### src/rtl/rotary_pkg.sv
// Shared constants for the rotary quadrature driver: position range, Gray
// next-phase tables, FSM state encodings and the letter saturation helper.
package rotary_pkg;

    localparam int COUNT_MAX  = 104;
    localparam int POS_COUNT  = 105;
    localparam int LETTER_MAX = 26;

    localparam logic [4:0] LETTER_MAX_L = 5'd26;

    // Indexed by current AB; each 2-bit slot holds the next AB.
    localparam logic [7:0] GRAY_UP_NEXT = 8'b01_11_00_10;
    localparam logic [7:0] GRAY_DN_NEXT = 8'b10_00_11_01;

    localparam logic [1:0] IDLE = 2'd0;
    localparam logic [1:0] CALC = 2'd1;
    localparam logic [1:0] STEP = 2'd2;
    localparam logic [1:0] DONE = 2'd3;

    function automatic logic [1:0] gray_next(input logic [1:0] ab, input logic up);
        gray_next = up ? GRAY_UP_NEXT[{ab, 1'b0} +: 2] : GRAY_DN_NEXT[{ab, 1'b0} +: 2];
    endfunction

    function automatic logic [4:0] sat_letter(input logic [4:0] letter);
        sat_letter = (letter > LETTER_MAX_L) ? LETTER_MAX_L : letter;
    endfunction

endpackage

### src/rtl/quad_phase_gen.sv
// Two-bit quadrature phase register; each strobe moves AB one Gray step in
// the requested direction.
module quad_phase_gen
    import rotary_pkg::*;
(
    input  logic clock,
    input  logic reset,
    input  logic i_step,
    input  logic i_up,
    output logic o_a,
    output logic o_b
);

    logic [1:0] r_ab;

    always_ff @(posedge clock) begin
        if (reset) begin
            r_ab <= 2'b00;
        end else if (i_step) begin
            r_ab <= gray_next(r_ab, i_up);
        end
    end

    assign o_a = r_ab[1];
    assign o_b = r_ab[0];

endmodule

### src/rtl/rotary_quad_driver.sv
// Quadrature transmitter that walks a rotary letter decoder to a target letter
// by the shorter path. Optional abort input: define ROTARY_QUAD_ABORT_EN.
//
// state | meaning
// IDLE  | ready for a target request
// CALC  | choose direction and step count from target vs position
// STEP  | one Gray step emitted, AB held for PHASE_CYCLES, then one settle cycle after the last
// DONE  | one-cycle done pulse, back to IDLE
module rotary_quad_driver
    import rotary_pkg::*;
#(
    parameter int PHASE_CYCLES = 16,
    parameter int COUNT_MAX    = 104
) (
    input  logic       clock,
    input  logic       reset,
    input  logic [4:0] reset_val,
`ifdef ROTARY_QUAD_ABORT_EN
    input  logic       abort,
`endif
    input  logic       target_valid,
    input  logic [4:0] target_letter,
    output logic       target_ready,
    output logic       rotary_a,
    output logic       rotary_b,
    output logic       busy,
    output logic       done,
    output logic [4:0] current_letter
);

    localparam int                HOLD_W    = $clog2(PHASE_CYCLES);
    localparam logic [HOLD_W-1:0] HOLD_LOAD = HOLD_W'(PHASE_CYCLES - 1);
    localparam logic [6:0]        POS_TOP   = 7'(COUNT_MAX);
    localparam logic [7:0]        POS_N     = 8'(COUNT_MAX + 1);

    logic [1:0]        r_state;
    logic [6:0]        r_pos;
    logic [6:0]        r_tgt;
    logic [6:0]        r_steps;
    logic              r_up;
    logic              r_settle;
    logic [HOLD_W-1:0] r_hold;
    logic [4:0]        r_letter;

    logic       w_abort;
    logic       w_accept;
    logic [7:0] w_fd;
    logic [7:0] w_bd;
    logic       w_calc_up;
    logic [6:0] w_calc_steps;
    logic       w_hold_end;
    logic       w_more;
    logic       w_step;
    logic       w_up;
    logic [6:0] w_pos_next;

`ifdef ROTARY_QUAD_ABORT_EN
    assign w_abort = abort;
`else
    assign w_abort = 1'b0;
`endif

    assign w_accept = target_valid && (r_state == IDLE);

    always_comb begin
        w_fd = 8'd0;
        if (r_tgt >= r_pos) begin
            w_fd = {1'b0, r_tgt} - {1'b0, r_pos};
        end else begin
            w_fd = {1'b0, r_tgt} + POS_N - {1'b0, r_pos};
        end
    end

    // POS_N is odd, so fd and bd can never tie.
    assign w_bd         = POS_N - w_fd;
    assign w_calc_up    = (w_fd <= w_bd);
    assign w_calc_steps = w_calc_up ? 7'(w_fd) : 7'(w_bd);

    assign w_hold_end = (r_hold == '0);
    assign w_more     = (r_steps != 7'd0) && !w_abort;
    assign w_step     = ((r_state == CALC) && (w_fd != 8'd0)) ||
                        ((r_state == STEP) && w_hold_end && !r_settle && w_more);
    assign w_up       = (r_state == CALC) ? w_calc_up : r_up;

    always_comb begin
        w_pos_next = r_pos;
        if (w_up) begin
            w_pos_next = (r_pos == POS_TOP) ? 7'd0 : r_pos + 7'd1;
        end else begin
            w_pos_next = (r_pos == 7'd0) ? POS_TOP : r_pos - 7'd1;
        end
    end

    always_ff @(posedge clock) begin
        if (reset) begin
            r_state  <= IDLE;
            r_pos    <= {reset_val, 2'b00};
            r_tgt    <= 7'd0;
            r_steps  <= 7'd0;
            r_up     <= 1'b0;
            r_settle <= 1'b0;
            r_hold   <= '0;
            r_letter <= reset_val;
        end else begin
            r_letter <= r_pos[6:2];

            if (w_step) begin
                r_pos  <= w_pos_next;
                r_hold <= HOLD_LOAD;
            end else if ((r_state == STEP) && !w_hold_end) begin
                r_hold <= r_hold - 1'b1;
            end

            case (r_state)
                IDLE: begin
                    if (w_accept) begin
                        r_tgt   <= {sat_letter(target_letter), 2'b00};
                        r_state <= CALC;
                    end
                end
                CALC: begin
                    r_settle <= 1'b0;
                    if (w_fd == 8'd0) begin
                        r_state <= DONE;
                    end else begin
                        r_up    <= w_calc_up;
                        r_steps <= w_calc_steps - 7'd1;
                        r_state <= STEP;
                    end
                end
                STEP: begin
                    if (w_step) begin
                        r_steps <= r_steps - 7'd1;
                    end else begin
                        if (w_abort) begin
                            r_steps <= 7'd0;
                        end
                        if (w_hold_end) begin
                            if (r_settle) begin
                                r_settle <= 1'b0;
                                r_state  <= DONE;
                            end else begin
                                r_settle <= 1'b1;
                            end
                        end
                    end
                end
                default: begin
                    r_state <= IDLE;
                end
            endcase
        end
    end

    quad_phase_gen u_phase (
        .clock (clock),
        .reset (reset),
        .i_step(w_step),
        .i_up  (w_up),
        .o_a   (rotary_a),
        .o_b   (rotary_b)
    );

    assign target_ready   = (r_state == IDLE);
    assign busy           = (r_state == CALC) || (r_state == STEP);
    assign done           = (r_state == DONE);
    assign current_letter = r_letter;

endmodule

### config.mk
export PLATFORM = asap7
export DESIGN_NAME = rotary_quad_driver
export DESIGN_NICKNAME = d
export VERILOG_FILES = /design/src/rtl/rotary_pkg.sv /design/src/rtl/quad_phase_gen.sv /design/src/rtl/rotary_quad_driver.sv
export SDC_FILE = /design/constraint.sdc
export NUM_CORES = 1
export LEC_CHECK = 0
export ABC_CLOCK_PERIOD_IN_PS = 540
export CORE_MARGIN = 1
export CORE_UTILIZATION = 52
export CORNER = TC
export CTS_CLUSTER_DIAMETER = 5
export CTS_CLUSTER_SIZE = 30
export DETAILED_ROUTE_END_ITERATION = 12
export DONT_BUFFER_PORTS = 1
export PLACE_DENSITY = 0.7
export SETUP_SLACK_MARGIN = 30.0
export SYNTH_ARGS = -nofsm -noshare
export SYNTH_HDL_FRONTEND = slang
export SYNTH_HIERARCHICAL = 1
export SYNTH_MINIMUM_KEEP_SIZE = 0
export SYNTH_SLANG_ARGS = --single-unit
### constraint.sdc
# times in ps, capacitances in fF
create_clock -name clock -period 540 [get_ports clock]
set_input_delay 54 -clock clock [delete_from_list [all_inputs] [get_ports clock]]
set_output_delay 54 -clock clock [all_outputs]
set_load 0.5 [all_outputs]
### Yosys cells after proc, flatten, opt, wreduce, memory -nomap -nowiden

Cells that the tools add are included.

| storage, ports and cells | value |
|---|---|
| latch bits | 0 |
| RAM bits | 0 |
| bits in read-only memories | 0 |
| input port bits | 13 |
| memories kept | 0 |
| output and inout port bits | 10 |
| register bits | 34 |
| logic and storage cells | 85 |

| cells by class | value |
|---|---|
| add/sub/neg operators | 9 |
| equality and inequality tests | 10 |
| magnitude comparators | 3 |
| muxes and demuxes | 26 |
| bitwise operators | 1 |
| shift operators | 2 |
| div/mod/pow operators | 0 |
| reduce and logical (&&, ||, !) cells | 24 |
| multipliers | 0 |

Operator list:

| kind | number |
|---|---|
| $mux W7 | 8 |
| $sub A7 B1 Y7 const B | 3 |
| $shiftx A8 B4 Y2 const A | 2 |
| $pmux W7 S2 | 1 |
| $mux W2 | 5 |
| $mux W5 | 2 |
| $add A7 B7 Y8 const B | 1 |
| $le A8 B8 Y1 | 1 |
| $logic_not A8 Y1 | 1 |
| $mux W4 | 2 |
| $mux W8 | 1 |
| $ne A2 B2 Y1 const B | 4 |
| $reduce_bool A8 Y1 | 1 |
| $sub A7 B7 Y8 | 1 |
| $sub A7 B8 Y8 const A | 1 |
| $sub A8 B7 Y8 | 1 |
| $add A7 B1 Y7 const B | 1 |
| $eq A7 B7 Y1 const B | 1 |
| $ge A7 B7 Y1 | 1 |
| $logic_not A7 Y1 | 1 |
| $reduce_bool A7 Y1 | 1 |
| $logic_and A1 B1 Y1 | 6 |
| $pmux W2 S3 | 1 |
| $reduce_and A3 Y1 | 2 |
| 15 further kinds | 26 |

### Longest topological paths before layout

Gate-level depths: netlist of the first run.

| depth | value |
|---|---|
| depth after elaboration | 9 |
| gate-level depth with buffers | 19 |
| gate-level depth less buffers | 17 |

### Hierarchy

The synthesis of the first run kept the hierarchy.

By module, submodules not included:

| module | seq. area each (um^2) | cells each | times used | area each (um^2) |
|---|---|---|---|---|
| rotary_quad_driver | 9.331 | 372 | 1 | 44.775 |
| quad_phase_gen | 0.583 | 12 | 1 | 1.560 |

### Worst setup path before layout of the first run

Ideal clock, no wire load.

| timing path | value |
|---|---|
| kind | register to register |
| from | register r_pos[2] |
| to | register r_pos[1] |
| cell stages (with the launch flop) | 19 |
| period minus slack after synthesis | 595.9 ps |
| arrival time | 589.2 ps |
| path slack | -55.9 ps |
| buffers on the path | 1 |
| data required time | 533.2 ps |
| path through | DFFHQNx1 INVx1 MAJx2 AO21x1 OAI21x1 FAx1 INVx1 FAx1 INVx1 AND3x1 OR2x2 OA211x2 OR4x2 OA21x2 BUFx6f INVx4 XNOR2x2 OR3x1 OA211x2 |

| on the way | value |
|---|---|
| longest elaborated chain between the ends | 6 |
| elaborated cells between the ends (all ways) | 15 |
| classes of those cells | add/sub (3); order compare (2); eq/ne (1); mux (5); reduce/logical (4) |

Ends and longest elaborated chain:

| element | RTL line | text |
|---|---|---|
| start, declared | rotary_quad_driver.sv:37 | `logic [6:0] r_pos;` |
| start signal, assigned | rotary_quad_driver.sv:97 | `r_pos <= {reset_val, 2'b00};` |
| start signal, assigned | rotary_quad_driver.sv:108 | `r_pos <= w_pos_next;` |
| $sub A8 B7 Y8 (tied with other cells) | rotary_quad_driver.sv:70 | `w_fd = {1'b0, r_tgt} + POS_N - {1'b0, r_pos};` |
| $mux W8 (*) | rotary_quad_driver.sv:67 | `if (r_tgt >= r_pos) begin` |
| $sub A7 B8 Y8 | rotary_quad_driver.sv:75 | `assign w_bd = POS_N - w_fd;` |
| $le A8 B8 Y1 (*) | rotary_quad_driver.sv:76 | `assign w_calc_up = (w_fd <= w_bd);` |
| $mux W1 (*) | rotary_quad_driver.sv:83 | `assign w_up = (r_state == CALC) ? w_calc_up : r_up;` |
| net w_up | rotary_quad_driver.sv:54 | `logic w_up;` |
| $mux W7 (*) | rotary_quad_driver.sv:87 | `if (w_up) begin` |

Mark *: on every way through the listed nets, which the timed path passes. The rest lies on a longest branch.
A chain may end at the register's enable or synchronous reset.

### Worst setup path in the final report of the first run

Ends and elaborated chain as after synthesis.

==> metrics.cfg, run 1 <==
[outcome]
status = finished clean

[cells_and_area]
area_growth_pct = 14.19
final_util_pct = 61.34
fillers = 450
layout_common_cells = BUFx3, INVx1, DFFHQNx1, AO21x1, NAND2x1
diodes = 0
final_area_sq_um = 52.91
mostFrequentLayoutCell = BUFx3
drive_above_1_share_pct = 42.02
nNetsFinal = 443

[place]
io_buffers = 0
routabilityCongestion = 0.5960
dpl_worst_slack_ps = 0.2160
placedInstanceArea_sq_um = 50.61
dp_hpwl_um = 750.3

[drt]
wl_per_cell_um = 1.957
drt_wl_total_um = 967
wl_m4_um = 96
m3_length_um = 488
drc_errors = 0
ant_nets = 0
drt-m2-wl_um = 360
drtPass1Iterations = 4
vias_per_cell = 7.340
vias = 3626
drt_iter0_drc = 83

[sta]
worst_slack_ps = 2.063
fmax_mhz = 1859
hold_viol = 0
maxSlewViolCount = 0
skew_ps = 5.760
slew_headroom_pct = 54.66
rsz0062_at_grt = yes
fin_crit_ps = 537.9
holdWs_ps = 2.556
setup_violations = 0
post-route-period-util_pct = 99.62
worstMarginPinSlew_ps = 145.1

[critical_path]
reg2reg_from = r_pos[2]$_DFFE_PP_
crit_path_max_fanout = 4
worstPathArrival_ps = 591
r2r_cells = 17
required_ps = 593
setup.worst_path.end_class = register
crit_type = register to register
r2r-end = r_pos[1]$_SDFFE_PP0P_
rrSetupSlack_ps = 2
cp-start-kind = register

[worst_hold_path]
whs_path_depth = 2
worstHoldStart = reset
worstHoldEndpoint = u_phase/r_ab[1]$_SDFFE_PP0P_
hold_class = input pin to register

[cts]
root_buffer = BUFx2
htree_levels = 2
clock_latency_ps = 55
clock_sinks = 34
clk_pin_slew_ps = 40
cts_made_buffers = 5
clk_path_buf_depth = 2
tritoncts = built

[grt]
grt_pass1_wl_mm = 1.548
track_usage_pct = 8.937
grt_pass1_vias = 3321
grt_remaining_overflow = 0
grt_start_max_net_pins = 22

[synthesis]
synth.net_count = 402
yosysWarnings = 33
synth_seq_cells = 34
synth_cell_types = 43
yosysTopAreaCellShare_pct = 21.40
yosysTopAreaCell = DFFHQNx1
syn_area_sq_um = 46.34
synth_seq_area_share_pct = 21.40
syn_inst = 384
synth.avg_cell_area_sq_um = 0.1207
synth_area_leaders = DFFHQNx1, NAND2x1, AO21x1, XNOR2x2, OA211x2

[die]
start_util_pct = 53.72
die_w_um = 11.44
dieArea_sq_um = 130.9
core_sq_um = 86.26
io_pins = 23
rows = 34
die_y_um = 11.44

[job]
drv_cap = 0

## registers in the layout, summed over array words and instances (netlist names)
| name | cells |
|---|---|
| r_tgt | 5 |
| r_state | 2 |
| r_steps | 7 |
| current_letter | 5 |
| r_up | 1 |
| u_phase/r_ab | 2 |
| r_hold | 4 |
| r_pos | 7 |
| r_settle | 1 |
## metrics by stage
step	std cells	setup TNS, ps
global route	494	-44.37
CTS	491	0
floorplan	384	-67.66
global placement	474	0
finish	494	0
detailed placement	474	0
## cells in the mapped netlist (all sizes together)
cell / number
INV: 45
AND2: 20
AOI21: 15
DFFHQN: 34
OA222: 1
AO31: 1
OAI21: 3
AO211: 3
OA22: 3
OR2: 9
NOR3: 4
OA211: 19
AO22: 1
OA31: 5
OA21: 15
AOI211: 7
OAI22: 1
NAND2: 29
XOR2: 5
OR5: 1
AND4: 13
AND5: 1
XNOR2: 14
AOI221: 3
BUF: 21
AND3: 23
FA: 5
AO221: 7
AO21: 27
NOR2: 9
OR3: 19
OR4: 12
NAND3: 5
MAJ: 4
## cell families (layout without fill, tap and decap cells)
| kind of cell | count (synthesis) | count (layout) | share of synthesized area, % |
|---|---|---|---|
| adders and majority gates | 9 | 9 | 3.335 |
| xor gates and xnor gates | 19 | 19 | 6.576 |
| DFF | 34 | 34 | 21.40 |
| buffers and inverters | 66 | 108 | 8.213 |
| and+or+nand+nor | 145 | 145 | 30.27 |
| AOI/OAI and AO/OA | 111 | 111 | 30.21 |
## routing by layer
layer  vias to the layer above  GRT usage, %  share of wire, %
M6                           0             0                 0
M7                           -             0                 0
M3                         210         19.02                50
M1                        1440             -                 -
M5                           0         1.990               2.2
M2                        1955         19.51                37
M4                          21         2.615               9.9
## how the worst max path moves through the flow
stage | to | depth (start not counted) | startpoint | slack (ps)
final | r_pos[1]$_SDFFE_PP0P_ | 17 | r_pos[2]$_DFFE_PP_ | 2
after global routing | r_pos[1]$_SDFFE_PP0P_ | 16 | r_pos[4]$_DFFE_PP_ | -11
after CTS | r_pos[1]$_SDFFE_PP0P_ | 17 | r_pos[1]$_SDFFE_PP0P_ | 4
after detailed placement | r_pos[1]$_SDFFE_PP0P_ | 16 | r_pos[4]$_DFFE_PP_ | 0.2
after global placement | r_pos[1]$_SDFFE_PP0P_ | 17 | r_pos[1]$_SDFFE_PP0P_ | 7
after floorplan | r_pos[1]$_SDFFE_PP0P_ | 18 | r_pos[4]$_DFFE_PP_ | -29
## timing repair
| action | 4_1_cts | 5_1_grt |
|---|---|---|
| hold endpoints to repair | 5 | 0 |
| setup endpoints to repair | 13 | 15 |
| pin swaps | 25 | 15 |
| hold buffers | 1 | 0 |
| gates cloned | 0 | 0 |
| resized for setup | 8 | 4 |
| setup buffers | 8 | 3 |
## critical path, stage by stage (launching register included)
cell	delay (ps)
DFFHQNx2	72
INVx3	12
MAJx2	25
AO21x1	18
OAI21x1	15
FAx1	22
INVx1	19
FAx1	52
INVx1	14
AND3x2	21
OR2x2	25
OA211x2	38
OR4x2	53
OA21x2	39
INVx6	13
XNOR2x2	35
OR3x1	25
OA211x2	35
## final cells by class
class,instances,area (sq um),area share [%]
Clock buffer,5,0.3645,0.6889
Multi-Input combinational cell,284,32.88,62.14
Sequential cell,34,9.944,18.79
Inverter,45,2.143,4.051
Tap cell,68,1.983,3.748
Timing Repair Buffer,55,5.351,10.11
Clock inverter,3,0.2479,0.4684
Power of run 1 is not shown: default switching activity piles up to over one toggle a cycle in this logic, so the estimate is an artifact.
==> inputs of run 2 (changes only) <==
Settings changed: SYNTH_HIERARCHICAL 1 to default, SYNTH_MINIMUM_KEEP_SIZE 0 to default.
==> metrics.cfg, run 2 <==
[drt]
drt_iter0_drc = 68  ; -18%
drc_errors = 0  ; unchanged
drt_wl_total_um = 869  ; -10%
wl_per_cell_um = 1.873  ; -4.3%
vias = 3247  ; -10%
drtPass1Iterations = 4  ; unchanged
ant_nets = 0  ; unchanged
vias_per_cell = 6.998  ; -4.7%

[critical_path]
rrSetupSlack_ps = -37  ; -39 ps
r2r_cells = 18  ; +1
crit_path_max_fanout = 5  ; +1
cpMostUsedCell = FAx1
cp_slowest_cell = DFFHQNx2
required_ps = 581  ; -12 ps
worst-path-buf-inv = 2  ; -2
worstPathArrival_ps = 618  ; +27 ps
crit_family = simple AND/OR/NAND/NOR gates
critical_path.cell_chain = INVx2, NAND2x2, FAx1, NOR2x1, MAJx2, AO21x1, OA21x2, FAx1, INVx1, FAx1, OA22x2, AND3x4, NAND3x2, AND5x1, OA31x2, AND5x2, AND4x1, OR3x2
crit_type = register to register
crit_start = r_tgt[2]$_SDFFE_PP0P_
setup.worst_path.end_class = register
cpPeakStageDelay_ps = 68  ; -4 ps
crit_cells = 18  ; +1
r2r-end = r_steps[6]$_SDFFE_PP0P_
cp-start-kind = register
reg2reg_from = r_tgt[2]$_SDFFE_PP0P_
setup.worst_path.end = r_steps[6]$_SDFFE_PP0P_

[cells_and_area]
drive_above_1_share_pct = 39.95  ; -2.1 points
diodes = 0  ; unchanged
reg_top3 = r_pos x7, r_steps x7
nNetsFinal = 416  ; -6.1%
mostFrequentLayoutCell = INVx1
final_util_pct = 60.95  ; -0.39 points
layout_common_cells = INVx1, BUFx3, DFFHQNx1, AO21x1, OR3x1
final_area_sq_um = 48.97  ; -7.4%
area_growth_pct = 14.06

[place]
placedInstanceArea_sq_um = 46.82  ; -7.5%
dp_hpwl_um = 680  ; -9.4%
io_buffers = 0  ; unchanged
routabilityCongestion = 0.5695  ; -4.4%

[synthesis]
synth_common_cells = INVx1, DFFHQNx1, AO21x1
synth_cell_types = 38  ; -12%
yosysTopAreaCell = DFFHQNx1
synth_seq_cells = 34  ; unchanged
synth_area_leaders = DFFHQNx1, AO21x1, OA21x2, NAND2x1, OR3x1
syn_inst = 366  ; -4.7%
yosysTopAreaCellShare_pct = 23.09  ; +1.7 points
synth.avg_cell_area_sq_um = 0.1173  ; -2.8%
synth.net_count = 385  ; -4.2%
async_reset_ff_share_pct = 0  ; unchanged
synth_flop_cell = DFFHQNx1
yosys.cell_count.top_type = INVx1
synth_seq_area_share_pct = 23.09  ; +1.7 points
yosysWarnings = 1  ; -97%
syn_area_sq_um = 42.94  ; -7.3%

[sta]
post-route-period-util_pct = 106.8  ; +7.2 points
fin_crit_ps = 576.8  ; +38.88 ps
fmax_mhz = 1734  ; -6.7%
setup_tns_ps = -400.0  ; -400.0 ps
worst_slack_ps = -36.81  ; -38.88 ps
setup_violations = 16  ; +16
worstMarginPinSlew_ps = 154.7  ; +9.580 ps
slew_headroom_pct = 51.66  ; -3.0 points
rsz0062_at_grt = yes
skew_ps = 5.041  ; -0.7189 ps
maxSlewViolCount = 0  ; unchanged
holdWs_ps = 4.309  ; +1.754 ps
hold_viol = 0  ; unchanged

[die]
start_util_pct = 53.44  ; -0.28 points
die_w_um = 11.09  ; -3.1%
die_y_um = 11.09  ; -3.1%
core_sq_um = 80.35  ; -6.8%
dieArea_sq_um = 122.9  ; -6.1%
io_pins = 23  ; unchanged
rows = 33  ; -2.9%

[cts]
clk_pin_slew_ps = 33  ; -7 ps
root_buffer = BUFx2
cts_made_buffers = 5  ; unchanged
clk_path_buf_depth = 2  ; unchanged
clock_sinks = 34  ; unchanged
clock_latency_ps = 53  ; -3 ps
tritoncts = built
htree_levels = 2  ; unchanged

[worst_hold_path]
hold_class = input pin to register

[job]
drv_cap = 0  ; unchanged

[grt]
grt_pass1_vias = 3016  ; -9.2%
grt_remaining_overflow = 0  ; unchanged
grt_start_max_net_pins = 23  ; +4.5%
track_usage_pct = 8.670  ; -0.27 points
grt_pass1_wl_mm = 1.395  ; -9.9%

[outcome]
status = finished with violations
violations = setup timing

## run 2: cell count changes after synthesis, sizes merged, moves of 6 or more
cell | previous run | this run
OA21 | 15 | 24
AOI21 | 15 | 3
AOI211 | 7 | 1
AND4 | 13 | 6
OR3 | 19 | 28
OA211 | 19 | 11
OAI21 | 3 | 13
## run 2: cell families after synthesis
kind of cell / after synthesis / synth area share (%)
xor+xnor: 22 / 8.319
compound gates: 101 / 26.25
fa+ha+maj: 10 / 4.075
flops: 34 / 23.09
simple gates: 133 / 29.47
buf+inv: 66 / 8.795
## run 2: worst min-delay path by stage
stage               cells past startpoint                         to  slack [ps]         start
finish                                  2    r_state[0]$_SDFFE_PP0P_           4         reset
global route                            1  current_letter[2]$_DFF_P_           2         reset
CTS                                     1  current_letter[2]$_DFF_P_           2  reset_val[2]
detailed placement                      1      r_tgt[2]$_SDFFE_PP0P_          50         reset
global placement                        1      r_tgt[2]$_SDFFE_PP0P_          50         reset
floorplan                               1  current_letter[2]$_DFF_P_          64  reset_val[2]
## run 2: layer usage
| layer | global-route usage [%] | wire length [um] | vias to the layer above |
|---|---|---|---|
| M6 | 0 | 0 | 0 |
| M1 | - | - | 1317 |
| M4 | 2.365 | 72 | 20 |
| M2 | 17.97 | 318 | 1749 |
| M7 | 0 | 0 | - |
| M5 | 1.058 | 12 | 0 |
| M3 | 20.01 | 465 | 161 |
## run 2: repair_timing
| action | CTS | global route |
|---|---|---|
| pin swaps | 9 | 14 |
| hold buffers | 1 | 1 |
| endpoints found under the hold margin | 2 | 1 |
| setup buffers | 4 | 4 |
| resized for setup | 3 | 4 |
| setup endpoints to repair | 19 | 21 |
## run 2: metrics by stage
step           instances  worst slack (ps)
6_report             464            -36.81
5_1_grt              464            -57.19
4_1_cts              459            -31.47
3_5_place_dp         446            -37.20
3_3_place_gp         446            -22.84
2_1_floorplan        366            -51.89
## run 2: final cells by class
| type | count | area (sq um) |
|---|---|---|
| Tap cell | 66 | 1.925 |
| Clock buffer | 8 | 0.7582 |
| Multi-Input combinational cell | 266 | 30.20 |
| Inverter | 45 | 2.027 |
| Fill cell | 461 | 31.38 |
| Sequential cell | 34 | 9.929 |
| Timing Repair Buffer | 45 | 4.141 |
Power of run 2 is left out for the same reason.
==> inputs of run 3 (changes only) <==
Settings changed: RECOVER_POWER from default to 100.
==> metrics.cfg, run 3 (synthesis gave the netlist of run 2 again) <==
[cts]
clk_path_buf_depth = 2  ; unchanged
clock_sinks = 34  ; unchanged
clock_latency_ps = 53  ; about the same
htree_levels = 2  ; unchanged
cts_made_buffers = 5  ; unchanged
clk_pin_slew_ps = 33  ; about the same
tritoncts = built
root_buffer = BUFx2

[drt]
drtPass1Iterations = 4  ; unchanged
drt-m2-wl_um = 326  ; +2.5%
drt_wl_total_um = 871  ; +0.23%
vias = 3257  ; +0.31%
drt_iter0_drc = 68  ; unchanged
vias_per_cell = 7.019  ; +0.31%
wl_m4_um = 66  ; -8.3%
drc_errors = 0  ; unchanged
ant_nets = 0  ; unchanged
m3_length_um = 466  ; +0.22%
wl_per_cell_um = 1.877  ; +0.23%

[grt]
grt_pass1_vias = 3016  ; unchanged
grt_start_max_net_pins = 23  ; unchanged
grt_remaining_overflow = 0  ; unchanged
grt_pass1_wl_mm = 1.395  ; unchanged
track_usage_pct = 8.670  ; unchanged

[critical_path]
worstPathArrival_ps = 618  ; about the same
crit_path_max_fanout = 5  ; unchanged
setup.worst_path.end_class = register
cp-start-kind = register
cpMostUsedCell = FAx1
cpPeakStageDelay_ps = 68  ; about the same
crit_type = register to register
cp_slowest_cell = DFFHQNx2
required_ps = 581  ; about the same
critical_path.cell_chain = INVx2, NAND2x2, FAx1, NOR2x1, MAJx2, AO21x1, OA21x2, FAx1, INVx1, FAx1, OA22x2, AND3x4, NAND3x2, AND5x1, OA31x2, AND5x2, AND4x1, OR3x2

[cells_and_area]
layout_common_cells = INVx1, BUFx3, DFFHQNx1, AO21x1, OR3x1
area_growth_pct = 13.89
regArea_sq_um = 9.929  ; unchanged
diodes = 0  ; unchanged
reg_top3 = r_pos x7, r_steps x7
nNetsFinal = 416  ; unchanged
mostFrequentLayoutCell = INVx1
multi_input_area_sq_um = 30.14  ; -0.19%
drive_above_1_share_pct = 39.70  ; -0.25 points
fillers = 463  ; +0.43%

[die]
die_y_um = 11.09  ; unchanged
io_pins = 23  ; unchanged
rows = 33  ; unchanged
start_util_pct = 53.44  ; unchanged
core_sq_um = 80.35  ; unchanged
dieArea_sq_um = 122.9  ; unchanged
die_w_um = 11.09  ; unchanged

[outcome]
status = finished with violations
violations = setup timing

[place]
dp_hpwl_um = 680  ; unchanged
dpl_worst_slack_ps = -37.20  ; unchanged
routabilityCongestion = 0.5695  ; unchanged
io_buffers = 0  ; unchanged

[sta]
setup_violations = 18  ; +2
skew_ps = 5.512  ; +0.4709 ps
maxSlewViolCount = 0  ; unchanged
slew_headroom_pct = 52.23  ; +0.57 points
fmax_mhz = 1734  ; about the same
worstMarginPinSlew_ps = 152.9  ; -1.814 ps
rsz0062_at_grt = yes
fin_crit_ps = 576.7  ; -0.07820 ps
post-route-period-util_pct = 106.8  ; about the same
worst_slack_ps = -36.74  ; +0.07820 ps
hold_viol = 0  ; unchanged

[worst_hold_path]
hold_class = input pin to register

[job]
drv_cap = 0  ; unchanged

## run 3: cell types whose count changed in the layout (fill, tap and decap cells not counted)
cell	change
BUFx3	-1
NAND2x1	+1
BUFx2	+1
NAND2x2	-1
## run 3: final timing paths
| check | slack (ps) | depth (start not counted) | endpoint | from |
|---|---|---|---|---|
| worst min register to register | 70 | 2 | r_steps[3]$_SDFFE_PP0P_ | r_steps[3]$_SDFFE_PP0P_ |
| worst min-delay path | 4 | 2 | r_state[0]$_SDFFE_PP0P_ | reset |
| worst max register to register | -37 | 18 | r_steps[6]$_SDFFE_PP0P_ | r_tgt[2]$_SDFFE_PP0P_ |
| worst max-delay path | -37 | 18 | r_steps[6]$_SDFFE_PP0P_ | r_tgt[2]$_SDFFE_PP0P_ |
## run 3: area by class of cell
cell class | count | share of cell area (%)
Sequential cell | 34 | 20.30
Multi-Input combinational cell | 266 | 61.63
Clock buffer | 8 | 1.550
Timing Repair Buffer | 45 | 8.438
Inverter | 45 | 4.144
Tap cell | 66 | 3.936
## run 3: worst max-delay path, delay by kind of cell, from the launching register on
family,cells,cell delay [ps]
compound gates,4,112
fa+ha+maj,4,140
simple gates,8,209
buf+inv,2,35
flops,1,68
## run 3: timing repair
action	CTS	global route
resized for setup	3	4
setup buffers	4	4
endpoints found under the hold margin	2	1
hold buffers	1	1
setup endpoints to repair	19	21
pin swaps	9	14
## run 3: layer usage
metal  track usage, %  up-vias  share of wire [%]
M3              20.01      147                 54
M6                  0        0                  0
M1                  -     1317                  -
M5              1.058        0                1.4
M4              2.365       17                7.6
M7                  0        -                  0
M2              17.97     1776                 37
## run 3: stage by stage
stage               setup TNS [ps]  instance area [sq um]  util (%)  hold WS [ps]  instances
floorplan                   -432.2                  43.74         -         63.88        366
global placement            -169.9                  46.82     58.27         49.76        446
detailed placement          -346.0                  46.82     58.27         49.73        446
CTS                         -368.3                  48.30     60.12         1.536        459
global route                -797.5                  48.90     60.86         2.438        464
finish                      -425.5                  48.90     60.86         3.800        464
Power of run 3 is left out for the same reason.
